$ cat src/rtl/writeback_collector.sv
// Writeback collector: per-source result FIFOs feeding one round-robin register-file write per cycle.
// Optional WRITEBACK_ZERO_REG_DISCARD_EN: grants to R0 release the tag but suppress the write strobe.
module writeback_collector #(
  parameter int DATABITWIDTH    = 16,
  parameter int TAGBITWIDTH     = 6,
  parameter int REGADDRBITWIDTH = 4,
  parameter int FIFODEPTH       = 2
) (
  input  logic                         clk,
  input  logic                         sync_rst,
  input  logic                         clk_en,
  input  logic [3:0]                   SrcValid,
  output logic [3:0]                   SrcReady,
  input  logic [4*DATABITWIDTH-1:0]    SrcData,
  input  logic [4*REGADDRBITWIDTH-1:0] SrcRegAddr,
  input  logic [4*TAGBITWIDTH-1:0]     SrcTag,
  output logic                         RegWriteEn,
  output logic [REGADDRBITWIDTH-1:0]   RegWriteAddr,
  output logic [DATABITWIDTH-1:0]      RegWriteData,
  output logic                         TagReleaseValid,
  output logic [TAGBITWIDTH-1:0]       TagReleaseOut,
  output logic [1:0]                   WritebackSourceOut,
  output logic                         WritebackCongestionStallOut
);

  localparam int PTRW = (FIFODEPTH > 1) ? $clog2(FIFODEPTH) : 1;
  localparam int CNTW = $clog2(FIFODEPTH + 1);

  typedef struct packed {
    logic [TAGBITWIDTH-1:0]     tag;
    logic [REGADDRBITWIDTH-1:0] addr;
    logic [DATABITWIDTH-1:0]    data;
  } entry_t;

  entry_t            mem_q [4][FIFODEPTH];
  entry_t            src_entry [4];
  logic [PTRW-1:0]   rd_ptr_q [4], rd_ptr_d [4];
  logic [PTRW-1:0]   wr_ptr_q [4], wr_ptr_d [4];
  logic [CNTW-1:0]   count_q [4], count_d [4];
  logic [3:0]        push, pop, head_valid;
  logic [1:0]        rr_ptr_q, rr_ptr_d;
  logic              grant;
  logic [1:0]        grant_idx;
  entry_t            head;

  logic                       reg_we_q, reg_we_d;
  logic [REGADDRBITWIDTH-1:0] reg_addr_q, reg_addr_d;
  logic [DATABITWIDTH-1:0]    reg_data_q, reg_data_d;
  logic                       tag_valid_q, tag_valid_d;
  logic [TAGBITWIDTH-1:0]     tag_q, tag_d;
  logic [1:0]                 src_q, src_d;
  logic                       stall_q, stall_d;

  function automatic logic [PTRW-1:0] wrap_inc(input logic [PTRW-1:0] p);
    return (p == PTRW'(FIFODEPTH - 1)) ? '0 : p + 1'b1;
  endfunction

  always_comb begin
    for (int i = 0; i < 4; i++) begin
      src_entry[i].data = SrcData[i*DATABITWIDTH +: DATABITWIDTH];
      src_entry[i].addr = SrcRegAddr[i*REGADDRBITWIDTH +: REGADDRBITWIDTH];
      src_entry[i].tag  = SrcTag[i*TAGBITWIDTH +: TAGBITWIDTH];
      SrcReady[i]       = clk_en & (count_q[i] != CNTW'(FIFODEPTH));
      push[i]           = SrcValid[i] & SrcReady[i];
      head_valid[i]     = (count_q[i] != '0);
    end
  end

  // Search upward from the slot after the last winner; k = 4 revisits the last winner itself.
  always_comb begin
    grant     = 1'b0;
    grant_idx = rr_ptr_q;
    for (int k = 1; k <= 4; k++) begin
      if (!grant && head_valid[rr_ptr_q + 2'(k)]) begin
        grant     = 1'b1;
        grant_idx = rr_ptr_q + 2'(k);
      end
    end
    head = mem_q[grant_idx][rd_ptr_q[grant_idx]];
  end

  // NOTE: every always_comb output gets a default before any condition, so no path infers a latch.
  always_comb begin
    rr_ptr_d    = rr_ptr_q;
    reg_we_d    = reg_we_q;
    reg_addr_d  = reg_addr_q;
    reg_data_d  = reg_data_q;
    tag_valid_d = tag_valid_q;
    tag_d       = tag_q;
    src_d       = src_q;
    stall_d     = stall_q;
    for (int i = 0; i < 4; i++) begin
      pop[i]      = clk_en & grant & (grant_idx == 2'(i));
      rd_ptr_d[i] = pop[i]  ? wrap_inc(rd_ptr_q[i]) : rd_ptr_q[i];
      wr_ptr_d[i] = push[i] ? wrap_inc(wr_ptr_q[i]) : wr_ptr_q[i];
      count_d[i]  = count_q[i];
      if (push[i] && !pop[i]) begin
        count_d[i] = count_q[i] + 1'b1;
      end else if (pop[i] && !push[i]) begin
        count_d[i] = count_q[i] - 1'b1;
      end
    end
    if (clk_en) begin
`ifdef WRITEBACK_ZERO_REG_DISCARD_EN
      reg_we_d    = grant & (head.addr != '0);
`else
      reg_we_d    = grant;
`endif
      tag_valid_d = grant;
      if (grant) begin
        rr_ptr_d   = grant_idx;
        reg_addr_d = head.addr;
        reg_data_d = head.data;
        tag_d      = head.tag;
        src_d      = grant_idx;
      end
      stall_d = 1'b0;
      for (int i = 0; i < 4; i++) begin
        if (count_d[i] >= CNTW'(FIFODEPTH - 1)) stall_d = 1'b1;
      end
    end
  end

  // NOTE: sequential state uses non-blocking assignments so every flop samples pre-edge values.
  always_ff @(posedge clk or posedge sync_rst) begin
    if (sync_rst) begin
      for (int i = 0; i < 4; i++) begin
        rd_ptr_q[i] <= '0;
        wr_ptr_q[i] <= '0;
        count_q[i]  <= '0;
      end
      rr_ptr_q    <= 2'd3;
      reg_we_q    <= 1'b0;
      reg_addr_q  <= '0;
      reg_data_q  <= '0;
      tag_valid_q <= 1'b0;
      tag_q       <= '0;
      src_q       <= '0;
      stall_q     <= 1'b0;
    end else begin
      for (int i = 0; i < 4; i++) begin
        rd_ptr_q[i] <= rd_ptr_d[i];
        wr_ptr_q[i] <= wr_ptr_d[i];
        count_q[i]  <= count_d[i];
      end
      rr_ptr_q    <= rr_ptr_d;
      reg_we_q    <= reg_we_d;
      reg_addr_q  <= reg_addr_d;
      reg_data_q  <= reg_data_d;
      tag_valid_q <= tag_valid_d;
      tag_q       <= tag_d;
      src_q       <= src_d;
      stall_q     <= stall_d;
    end
  end

  // NOTE: FIFO storage has no reset; the counts alone decide which slots hold live data.
  always_ff @(posedge clk) begin
    for (int i = 0; i < 4; i++) begin
      if (push[i]) mem_q[i][wr_ptr_q[i]] <= src_entry[i];
    end
  end

  assign RegWriteEn                  = reg_we_q;
  assign RegWriteAddr                = reg_addr_q;
  assign RegWriteData                = reg_data_q;
  assign TagReleaseValid             = tag_valid_q;
  assign TagReleaseOut               = tag_q;
  assign WritebackSourceOut          = src_q;
  assign WritebackCongestionStallOut = stall_q;

endmodule

$ cat config.mk
export PLATFORM = asap7
export DESIGN_NAME = writeback_collector
export DESIGN_NICKNAME = d
export VERILOG_FILES = /design/src/rtl/writeback_collector.sv
export SDC_FILE = /design/constraint.sdc
export NUM_CORES = 1
export LEC_CHECK = 0
export BUFFER_PORTS_ARGS = -buffer_cell BUFx4_ASAP7_75t_R
export CAP_MARGIN = 40
export CORE_MARGIN = 1.2
export CORE_UTILIZATION = 45
export CORNER = WC
export CTS_BUF_LIST = BUFx16f_ASAP7_75t_R
export DETAILED_ROUTE_END_ITERATION = 8
export GPL_ROUTABILITY_DRIVEN = 0
export PLACE_DENSITY_LB_ADDON = 0.12
export SLEW_MARGIN = 20
export SYNTH_ARGS = -nofsm -noshare
export SYNTH_HDL_FRONTEND = slang
export SYNTH_SLANG_ARGS = --single-unit
$ cat constraint.sdc
# times in ps, capacitances in fF
create_clock -name clk -period 580 [get_ports clk]
set_input_delay 87 -clock clk [delete_from_list [all_inputs] [get_ports clk]]
set_output_delay 87 -clock clk [all_outputs]
set_load 2 [all_outputs]
# Word-level counts from Yosys, hierarchy flattened

Memory sizes are Yosys's and may differ from the RTL's.
Index checks and enable logic that the tools add are counted.

$add $sub $neg: 19
$lt $le $gt $ge: 18
Equality and inequality tests: 7
Muxes and demuxes: 58
Bitwise gates (word level): 19
Reduce and logical (&&, ||, !) cells: 32

Operators with widths:

| operator              | count |
|---|---|
| $mux W52              | 4 |
| $mux W26              | 7 |
| $demux W26 S1         | 4 |
| $mux W1               | 26 |
| $mux W2               | 12 |
| $logic_and A1 B1 Y1   | 15 |
| $and A1 B1 Y1         | 13 |
| $lt A2 B3 Y1 const B  | 4 |
| $logic_not A1 Y1      | 11 |
| $add A2 B1 Y2 const B | 5 |
| $bmux W1 S2           | 5 |
| $ge A2 B2 Y1 const B  | 5 |
| $not A1 Y2            | 5 |
| $add A1 B1 Y1 const B | 8 |
| $ge A2 B1 Y1 const B  | 4 |
| $lt A2 B1 Y1 const B  | 4 |
| $ne A2 B2 Y1 const B  | 4 |
| $reduce_bool A2 Y1    | 4 |
| $sub A2 B1 Y2 const B | 4 |
| $add A2 B2 Y2 const B | 2 |
| $eq A2 B2 Y1 const B  | 2 |
| $ge A3 B3 Y1 const B  | 1 |
| $not A2 Y3            | 1 |
| $eq A2 B1 Y1 const B  | 1 |
| other kinds (2)       | 2 |

Flip-flop bits (word level): 48
Memory bits (writable): 208
Output and inout bits: 35
Logic and storage cells: 173
Memories kept: 1

Memory list:

| name  | depth | width | rd ports | clocked after Yosys merged registers in | wr ports | RTL line | text |
|---|---|---|---|---|---|---|---|
| mem_q | 4     | 52    | 1        | 0                                       | 4        | 35       | `entry_t mem_q [4][FIFODEPTH];` |

# Longest topological paths before layout

Gate-level depths: netlist of run 1.

Word-level depth: 23
Depth in mapped cells: 11
Mapped depth without buffers: 8

# Least setup slack after synthesis of run 1

OpenSTA, ideal clock, no wires.

Kind: register -> register
Start: register count_q[1] (netlist name)
End: register stall_q, in the netlist WritebackCongestionStallOut
Library setup time: 12.6 ps
Data arrival time: 550.4 ps
Slack: 17.0 ps
Cell stages (with the launch flop): 9
Buffers on the path: 0
Period minus slack after synthesis: 563.0 ps
Cell sequence: DFFASRHQNx1 > NAND2x2 > AO32x1 > AOI22x1 > AND4x1 > XNOR2x2 > OR3x1 > OR5x1 > OA31x2

RTL lines:

| element                         | RTL line | text |
|---|---|---|
| start, declared                 | 39       | `logic [CNTW-1:0] count_q [4], count_d [4];` |
| start signal, assigned by index | 144      | `count_q[i] <= count_d[i];` |
| end signal, assigned            | 153      | `stall_q <= stall_d;` |
| end, declared                   | 52       | `logic stall_q, stall_d;` |

==> results of run 1 <==
==> state kept, by name (all words and copies together) (netlist names) <==
register / flops
wr_ptr_q: 4
TagReleaseValid: 1
RegWriteAddr: 4
rr_ptr_q: 2
WritebackSourceOut: 2
RegWriteData: 16
mem_q: 208
WritebackCongestionStallOut: 1
rd_ptr_q: 4
TagReleaseOut: 6
count_q: 8
==> worst max-delay path, delay by kind of cell, from the launching register on <==
family | cells | cell delay, ps
buffers and inverters | 1 | 46
xor gates and xnor gates | 1 | 63
and+or+nand+nor | 4 | 214
AOI/OAI and AO/OA | 3 | 125
DFF | 1 | 107
==> cells in the final DEF, fill, tap and decap left out <==
master       count
AND2x2          10
AND3x1         114
AND4x1          31
AND4x2           1
AO21x1         291
AO21x2           3
AO22x2           1
AO32x1           1
AOI211x1        27
AOI21x1          5
AOI22x1          1
BUFx10           2
BUFx16f         17
BUFx2           35
BUFx3           14
BUFx4          146
BUFx4f           1
BUFx5            5
BUFx6f           7
DFFASRHQNx1     48
DFFHQNx1       208
INVx1           45
INVx2            5
INVx3            3
NAND2x1          5
NAND2x2          3
NAND3x1          1
NOR2x1         211
OA211x2          4
OA21x2         111
OA31x2           1
OAI21x1          4
OR2x2            2
OR3x1           56
OR4x1            1
OR5x1            1
TIEHIx1         48
XNOR2x1          1
XNOR2x2         16
==> worst min-delay path by stage <==
stage                          start                    end  cells past startpoint
2_1_floorplan  WritebackSourceOut[1]  WritebackSourceOut[1]                      1
3_3_place_gp   WritebackSourceOut[1]  WritebackSourceOut[1]                      1
3_5_place_dp   WritebackSourceOut[1]  WritebackSourceOut[1]                      1
4_1_cts                    SrcTag[0]           mem_q[0][46]                      2
5_1_grt                SrcRegAddr[6]           mem_q[1][18]                      2
6_report               SrcRegAddr[6]           mem_q[1][18]                      2
==> kinds of logic after synthesis <==
kind of cell	share of synthesized area
compound gates	0.250
xor+xnor	0.0156
buf+inv	0.0644
flops	0.449
other cells	0.000249
simple gates	0.221
==> cell type report <==
cell class	count	area share
Clock buffer	17	0.0273
Tie cell	48	0.0105
Clock inverter	11	0.00314
Sequential cell	256	0.395
Timing Repair Buffer	210	0.104
Tap cell	144	0.0210
Inverter	42	0.00928
Multi-Input combinational cell	902	0.429
==> metrics by stage <==
stage	util	cell area, µm²	cells	hold WS, ps	setup slack, ps
after floorplan	-	178	1371	80.8	17.0
after global placement	0.503	193	1598	84.2	19.3
after detailed placement	0.503	193	1598	85.5	8.83
after CTS	0.519	199	1626	30.4	5.11
after global routing	0.521	199	1630	31.3	0.200
final	0.521	199	1630	35.2	13.9
==> metal layers <==
layer / routed length [µm] / global-route usage
M6: 2 / 0
M3: 2250 / 0.227
M5: 138 / 0.0202
M7: 0 / 0
M2: 1480 / 0.206
M4: 267 / 0.0193
==> repair_timing <==
action | 4_1_cts | 5_1_grt
setup buffers | 0 | 3
resized for setup | 0 | 9
endpoints found under the setup margin | 0 | 26
hold buffers | 0 | 0
==> impl_metrics.py, run 1 <==
metrics = {
    "run_status": {
        "outcome": "completed",
    },
    "clock_tree": {
        "cts_buffers": 16,
        "cts-root-buf": "BUFx16f",
        "clk_latency_ps": 95,
        "cts.sinks": 256,
        "clk_pin_slew_ps": 23,
        "htreeDepth": 1,
        "cts_buffer_depth": 3,
        "cts_tree": "done",
    },
    "worst_setup_path": {
        "r2r_start": "count_q[4]",
        "endpoint_kind": "flip-flop",
        "crit_type": "flip-flop to flip-flop",
        "critPathRequiredTime_ps": 665,
        "reg2reg_depth": 9,
        "r2r_end": "WritebackCongestionStallOut",
        "slowest_stage": "DFFASRHQNx1",
        "worstPathArrival_ps": 652,
        "crit_path_start": "count_q[4]",
        "max_stage_delay_ps": 107,
        "crit_chain": "BUFx2, AND4x1, AOI211x1, AO21x2, AND4x1, XNOR2x2, OR3x1, OR5x1, OA31x2",
        "crit_path_start_kind": "flip-flop",
        "ff2ff_setup_slack_ps": 14,
        "worstPathMaxFanout": 6,
        "critPathMostFrequentCell": "AND4x1",
        "crit_path_end": "WritebackCongestionStallOut",
    },
    "timing": {
        "slew_headroom": 0.384,
        "setup_viol": 0,
        "period_minus_slack_ps": 566,
        "finalCritPeriodShare": 0.976,
        "hold_viol": 0,
        "rsz0062_at_grt": "no",
        "finalSetupTns_ps": 0,
        "slew_viol_final": 0,
        "worstMarginPinSlew_ps": 197,
        "skew_ps": 7.76,
        "max_freq_mhz": 1770,
    },
    "placed_design": {
        "numPortBuffers": 145,
        "dp_hpwl_um": 3040,
    },
    "synth": {
        "ys_top_cells_by_count": "293 x AO21x1, 211 x NOR2x1, 208 x DFFHQNx1, 114 x AND3x1, 112 x BUFx2",
        "yosysUniqueCellTypes": 32,
        "yosysTopAreaCell": "DFFHQNx1",
        "syn_area_um2": 176,
        "syn_avg_cell_area_um2": 0.133,
        "ys_async_sr_fraction": 0.188,
        "ys_ff_latch": 256,
        "yosysWarnings": 1,
        "synth_top_area_frac": 0.345,
        "synth_flop_cell": "DFFHQNx1",
        "synth.most_common_cell": "AO21x1",
        "yosysSeqAreaShare": 0.449,
        "syn_inst": 1324,
        "ys_top_cells_by_area": "DFFHQNx1 35%, AO21x1 15%, NOR2x1 11%",
    },
    "floorplan": {
        "dieArea_um2": 491,
        "coreArea_um2": 383,
        "initial_core_util": 0.459,
        "rows": 72,
        "fp.dieH_um": 22.2,
        "die_x_um": 22.2,
        "ios": 146,
    },
    "routing": {
        "via_per_inst": 7.42,
        "wl_um": 4140,
        "drtIter0Drc": 254,
        "drtPass1Iterations": 4,
        "drc": 0,
        "drtAntennaViolNets": 0,
        "wl_per_cell_um": 2.54,
        "vias": 12100,
    },
    "final_layout": {
        "fillers": 2136,
        "synthToLayoutAreaGrowth_pct": 13.5,
        "multi_input_area_um2": 85.6,
        "num-nets-final": 1587,
        "seqCellArea_um2": 78.8,
        "drive_above_1_share": 0.260,
        "diodes": 0,
    },
    "global_route": {
        "grt_pass1_wl_um": 6070,
        "gr-total-overflow": 0,
        "grt_usage": 0.0985,
        "grt_max_degree": 53,
        "first_global_vias": 11200,
    },
    "run": {
        "max_cap_viol_count": 0,
    },
    "hold_path": {
        "hold_path.class": "primary input to flip-flop",
    },
}
Power of run 1 is left out: the tool's default activity adds up to more than one toggle a clock period on the data nets, which glitch-free logic cannot reach.
==> inputs of run 2 (changes only) <==
--- a/config.mk
+++ b/config.mk
@@ -10,7 +10,6 @@
 export CORE_MARGIN = 1.2
 export CORE_UTILIZATION = 45
 export CORNER = WC
-export CTS_BUF_LIST = BUFx16f_ASAP7_75t_R
 export DETAILED_ROUTE_END_ITERATION = 8
 export GPL_ROUTABILITY_DRIVEN = 0
 export PLACE_DENSITY_LB_ADDON = 0.12
==> impl_metrics.py, run 2 (synthesis gave the netlist of run 1 again) <==
metrics = {
    "run_status": {
        "outcome": "completed",
    },
    "floorplan": {
        "fp.dieH_um": 22.2,
        "die_x_um": 22.2,
        "dieArea_um2": 491,
        "coreArea_um2": 383,
        "rows": 72,
        "ios": 146,
        "initial_core_util": 0.459,
    },
    "timing": {
        "skew_ps": 13.6,
        "setup_viol": 0,
        "period_minus_slack_ps": 570,
        "finalSetupTns_ps": 0,
        "slew_headroom": 0.380,
        "slew_viol_final": 0,
        "worstMarginPinSlew_ps": 198,
        "finalCritPeriodShare": 0.983,
        "hold_viol": 0,
        "max_freq_mhz": 1750,
        "setup_slack_ps": 9.99,
    },
    "routing": {
        "vias": 13000,
        "via_per_inst": 6.93,
        "drtAntennaViolNets": 0,
        "drtPass1Iterations": 3,
        "drtIter0Drc": 341,
        "wl_per_cell_um": 2.26,
        "drc": 0,
        "wl_um": 4230,
    },
    "clock_tree": {
        "cts_buffers": 31,
        "clk_pin_slew_ps": 25,
        "cts-root-buf": "BUFx4",
        "cts.sinks": 256,
        "clk_latency_ps": 155,
        "cts_tree": "done",
        "htreeDepth": 1,
        "cts_buffer_depth": 3,
    },
    "final_layout": {
        "drive_above_1_share": 0.365,
        "layout_commonest_cell": "AO21x1",
        "final_cells": 1871,
        "largest_reg_flops": 208,
        "synthToLayoutAreaGrowth_pct": 23.4,
        "num-nets-final": 1814,
        "diodes": 0,
        "layout_common_cells": "291 x AO21x1, 252 x BUFx2, 211 x NOR2x1",
        "fin_area_um2": 217,
    },
    "worst_setup_path": {
        "worstPathMaxFanout": 17,
        "endpoint_kind": "flip-flop",
        "critical_path_buf_inv_count": 2,
        "critPathRequiredTime_ps": 697,
        "critPathMostFrequentCell": "BUFx3",
        "crit_type": "flip-flop to flip-flop",
        "slowest_stage": "DFFASRHQNx1",
        "max_stage_delay_ps": 111,
        "crit_chain": "NAND2x2, AO32x1, AOI22x1, BUFx3, AND3x1, OR3x1, BUFx3, AND4x1, AOI211x1, AO21x1",
        "worstPathArrival_ps": 687,
        "path_delay_family": "simple AND/OR/NAND/NOR gates",
        "crit_path_start_kind": "flip-flop",
    },
    "placed_design": {
        "numPortBuffers": 145,
        "dp_cells": 1598,
        "dp_hpwl_um": 3040,
        "dp_worst_setup_slack_ps": 8.83,
        "dpl-instance-area_um2": 193,
    },
    "global_route": {
        "grt_usage": 0.101,
        "first_global_vias": 12500,
        "grt_pass1_wl_um": 6320,
        "grt_max_degree": 53,
        "gr-total-overflow": 0,
    },
    "pwr": {
        "powerDensity_mw_per_mm2": 13500,
        "leakage_nw": 2380,
        "totalPowerFinal_w": 0.00294,
        "peakVddDrop_uv": 6140,
    },
    "hold_path": {
        "hold_path.class": "primary input to async pin",
    },
    "run": {
        "max_cap_viol_count": 0,
    },
}
==> run 2: cell count changes in the layout (fill, tap and decap cells not counted), sizes merged <==
cell | before | now
BUF | 227 | 473
INV | 53 | 48
==> run 2: routing by layer <==
| layer | global-route usage | routed length [µm] | vias to the layer above |
|---|---|---|---|
| M1 | - | - | 5261 |
| M2 | 0.210 | 1530 | 7064 |
| M3 | 0.234 | 2290 | 514 |
| M4 | 0.0213 | 263 | 132 |
| M5 | 0.0213 | 142 | 0 |
| M6 | 0 | 0 | 0 |
| M7 | 0 | 0 | - |
==> run 2: worst paths after layout <==
kind | from | to | slack [ps] | depth (start not counted)
max in group asynchronous | sync_rst | RegWriteData[15] | 395 | 4
max reg2reg | count_q[1] | TagReleaseOut[5] | 10 | 10
min in group clk | SrcValid[0] | wr_ptr_q[3] | 21 | 3
min | sync_rst | RegWriteData[6] | 12 | 3
max | count_q[1] | TagReleaseOut[5] | 10 | 10
min reg2reg | WritebackSourceOut[1] | WritebackSourceOut[1] | 84 | 1
==> run 2: tightest hold or removal path: stages <==
cell   delay (ps)
BUFx2          23
BUFx4          38
INVx2          70
==> run 2: metrics by stage <==
step	hold WS, ps	utilization
after floorplan	80.8	-
after global placement	84.2	0.503
after detailed placement	85.5	0.503
after CTS	0.305	0.563
after global routing	5.19	0.566
final	11.9	0.566
==> run 2: cell type report <==
cell class / count / area [µm²]
Clock buffer: 51 / 7.58
Clock inverter: 6 / 0.408
Fill cell: 2228 / 166
Inverter: 42 / 1.85
Multi-Input combinational cell: 902 / 85.6
Sequential cell: 256 / 78.8
Tap cell: 144 / 4.20
Tie cell: 48 / 2.10
Timing Repair Buffer: 422 / 36.3
==> run 2: report_power, final <==
group	total, W	switching [W]	internal (W)
Combinational	0.00165	0.000758	0.000891
Sequential	0.000944	0.000146	0.000798
Clock	0.000340	0.000149	0.000192
Total	0.00294	0.00105	0.00188
==> run 2: timing repair <==
| item | CTS | global route |
|---|---|---|
| resized for setup | 0 | 10 |
| setup buffers | 0 | 5 |
| hold buffers | 206 | 4 |
| endpoints found under the hold margin | 231 | 7 |
| setup endpoints to repair | 0 | 26 |
Power figures use the tool's default switching activity.
==> inputs of run 3 (changes only) <==
--- a/config.mk
+++ b/config.mk
@@ -8,7 +8,7 @@
 export BUFFER_PORTS_ARGS = -buffer_cell BUFx4_ASAP7_75t_R
 export CAP_MARGIN = 40
 export CORE_MARGIN = 1.2
-export CORE_UTILIZATION = 45
+export CORE_UTILIZATION = 54
 export CORNER = WC
 export DETAILED_ROUTE_END_ITERATION = 8
 export GPL_ROUTABILITY_DRIVEN = 0
==> impl_metrics.py, run 3 (synthesis gave the netlist of run 1 again) <==
metrics = {
    "timing": {
        "finalCritPeriodShare": 0.993,
        "holdWs_ps": 9.00,
        "setup_viol": 0,
        "hold_viol": 0,
        "skew_ps": 14.1,
        "finalSetupTns_ps": 0,
        "period_minus_slack_ps": 576,
        "slew_viol_final": 0,
        "max_freq_mhz": 1740,
        "worstMarginPinSlew_ps": 193,
        "slew_headroom": 0.396,
    },
    "pwr": {
        "pwr-share-comb": 0.561,
        "peakVddDrop_uv": 6720,
        "seqPwrFrac": 0.324,
        "swShare": 0.358,
        "clkPwrFrac": 0.115,
        "p_switching_w": 0.00105,
        "leakage_nw": 2370,
        "powerDensity_mw_per_mm2": 13500,
        "power.internal_w": 0.00187,
    },
    "final_layout": {
        "fin_util": 0.674,
        "drive_above_1_share": 0.361,
        "fillers": 1663,
        "num-nets-final": 1802,
        "diodes": 0,
        "largest_reg_flops": 208,
        "multi_input_area_um2": 85.6,
        "fin_area_um2": 216,
        "layout_commonest_cell": "AO21x1",
        "layout_common_cells": "291 x AO21x1, 240 x BUFx2, 211 x NOR2x1",
        "synthToLayoutAreaGrowth_pct": 22.8,
        "seqCellArea_um2": 78.8,
    },
    "routing": {
        "drtPass1Iterations": 4,
        "vias": 13200,
        "wl_per_cell_um": 2.22,
        "drc": 0,
        "via_per_inst": 7.14,
        "wl_um": 4100,
        "drtIter0Drc": 269,
        "drtAntennaViolNets": 0,
    },
    "worst_setup_path": {
        "crit_type": "flip-flop to flip-flop",
        "crit_path_start": "count_q[1]",
        "worstPathArrival_ps": 715,
        "r2r_start": "count_q[1]",
        "ff2ff_setup_slack_ps": 4,
        "crit_path_start_kind": "flip-flop",
        "endpoint_kind": "flip-flop",
        "critPathRequiredTime_ps": 719,
        "worstPathMaxFanout": 36,
        "r2r_end": "RegWriteAddr[2]",
        "reg2reg_depth": 9,
    },
    "clock_tree": {
        "cts_tree": "done",
        "cts_buffer_depth": 3,
        "clk_pin_slew_ps": 23,
        "cts_buffers": 31,
        "clk_latency_ps": 154,
        "cts.sinks": 256,
        "htreeDepth": 1,
        "cts-root-buf": "BUFx4",
    },
    "floorplan": {
        "die_x_um": 20.4,
        "initial_core_util": 0.549,
        "dieArea_um2": 418,
        "ios": 146,
        "coreArea_um2": 320,
        "fp.dieH_um": 20.4,
        "rows": 66,
    },
    "hold_path": {
        "whs_path_depth": 3,
        "hold_path_startpoint": "SrcData[54]",
        "hold_path.class": "primary input to flip-flop",
        "min_to": "mem_q[3][32]",
    },
    "placed_design": {
        "dpl-instance-area_um2": 192,
        "dp_hpwl_um": 2830,
        "numPortBuffers": 145,
    },
    "run_status": {
        "outcome": "completed",
    },
    "global_route": {
        "grt_usage": 0.113,
        "grt_pass1_wl_um": 6050,
        "gr-total-overflow": 0,
        "first_global_vias": 11900,
        "grt_max_degree": 53,
    },
    "run": {
        "max_cap_viol_count": 0,
    },
}
run 3: cell count changes in the layout (fill, tap and decap cells not counted), moves of 2 or more:
cell	delta
BUFx2	-12
BUFx5	-2
BUFx6f	+8
INVx3	-2
BUFx10	-4
BUFx3	-2
run 3: power by group through the flow:
stage	Combinational [W]	Clock [W]	Sequential, W
final	0.00164	0.000336	0.000947
after global routing	0.00171	0.000351	0.000959
after CTS	0.00162	0.000338	0.000947
after detailed placement	0.00160	0	0.000960
after global placement	0.00159	0	0.000960
after floorplan	0.00141	0	0.000934
run 3: per-layer routing:
metal / vias up / wire [µm] / track usage
M1: 5236 / - / -
M2: 7198 / 1410 / 0.239
M3: 624 / 2250 / 0.259
M4: 124 / 318 / 0.0235
M5: 0 / 124 / 0.0214
M6: 0 / 0 / 0
M7: - / 0 / 0
run 3: what timing repair did:
| item | in CTS | in global routing |
|---|---|---|
| endpoints found under the setup margin | 3 | 27 |
| resized for setup | 2 | 11 |
| setup buffers | 0 | 2 |
| hold endpoints to repair | 208 | 182 |
| hold buffers | 113 | 98 |
run 3: worst max path at each step:
stage                                        to  slack, ps  depth (start not counted)
floorplan           WritebackCongestionStallOut         17                          8
global placement                RegWriteData[5]         11                          9
detailed placement              RegWriteData[5]          6                          9
CTS                            TagReleaseOut[2]          7                          9
global route        WritebackCongestionStallOut         -1                          9
finish                          RegWriteAddr[2]          4                          9
run 3: final cells by class:
class,count,share of cell area
clock inverter,4,0.00122
tie,48,0.00972
inverter,42,0.00858
sequential,256,0.365
multi-input combinational,902,0.397
tap,132,0.0178
clock buffer,52,0.0353
timing repair buffer,410,0.166
run 3: worst max-delay path, cell delays in order (launching register included):
cell and delay (ps):
DFFASRHQNx1 121, NAND2x2 44, AND3x1 50, OA21x2 48
BUFx3 81, OA21x2 62, OR3x1 31, AND4x1 50
AOI211x1 18, AO21x1 37
run 3: through the flow:
stage,setup WS [ps],power [W],std cells
finish,3.82,0.00292,1846
global route,-1.09,0.00302,1846
CTS,6.76,0.00290,1744
detailed placement,6.19,0.00256,1575
global placement,11.4,0.00255,1575
floorplan,17.0,0.00234,1371
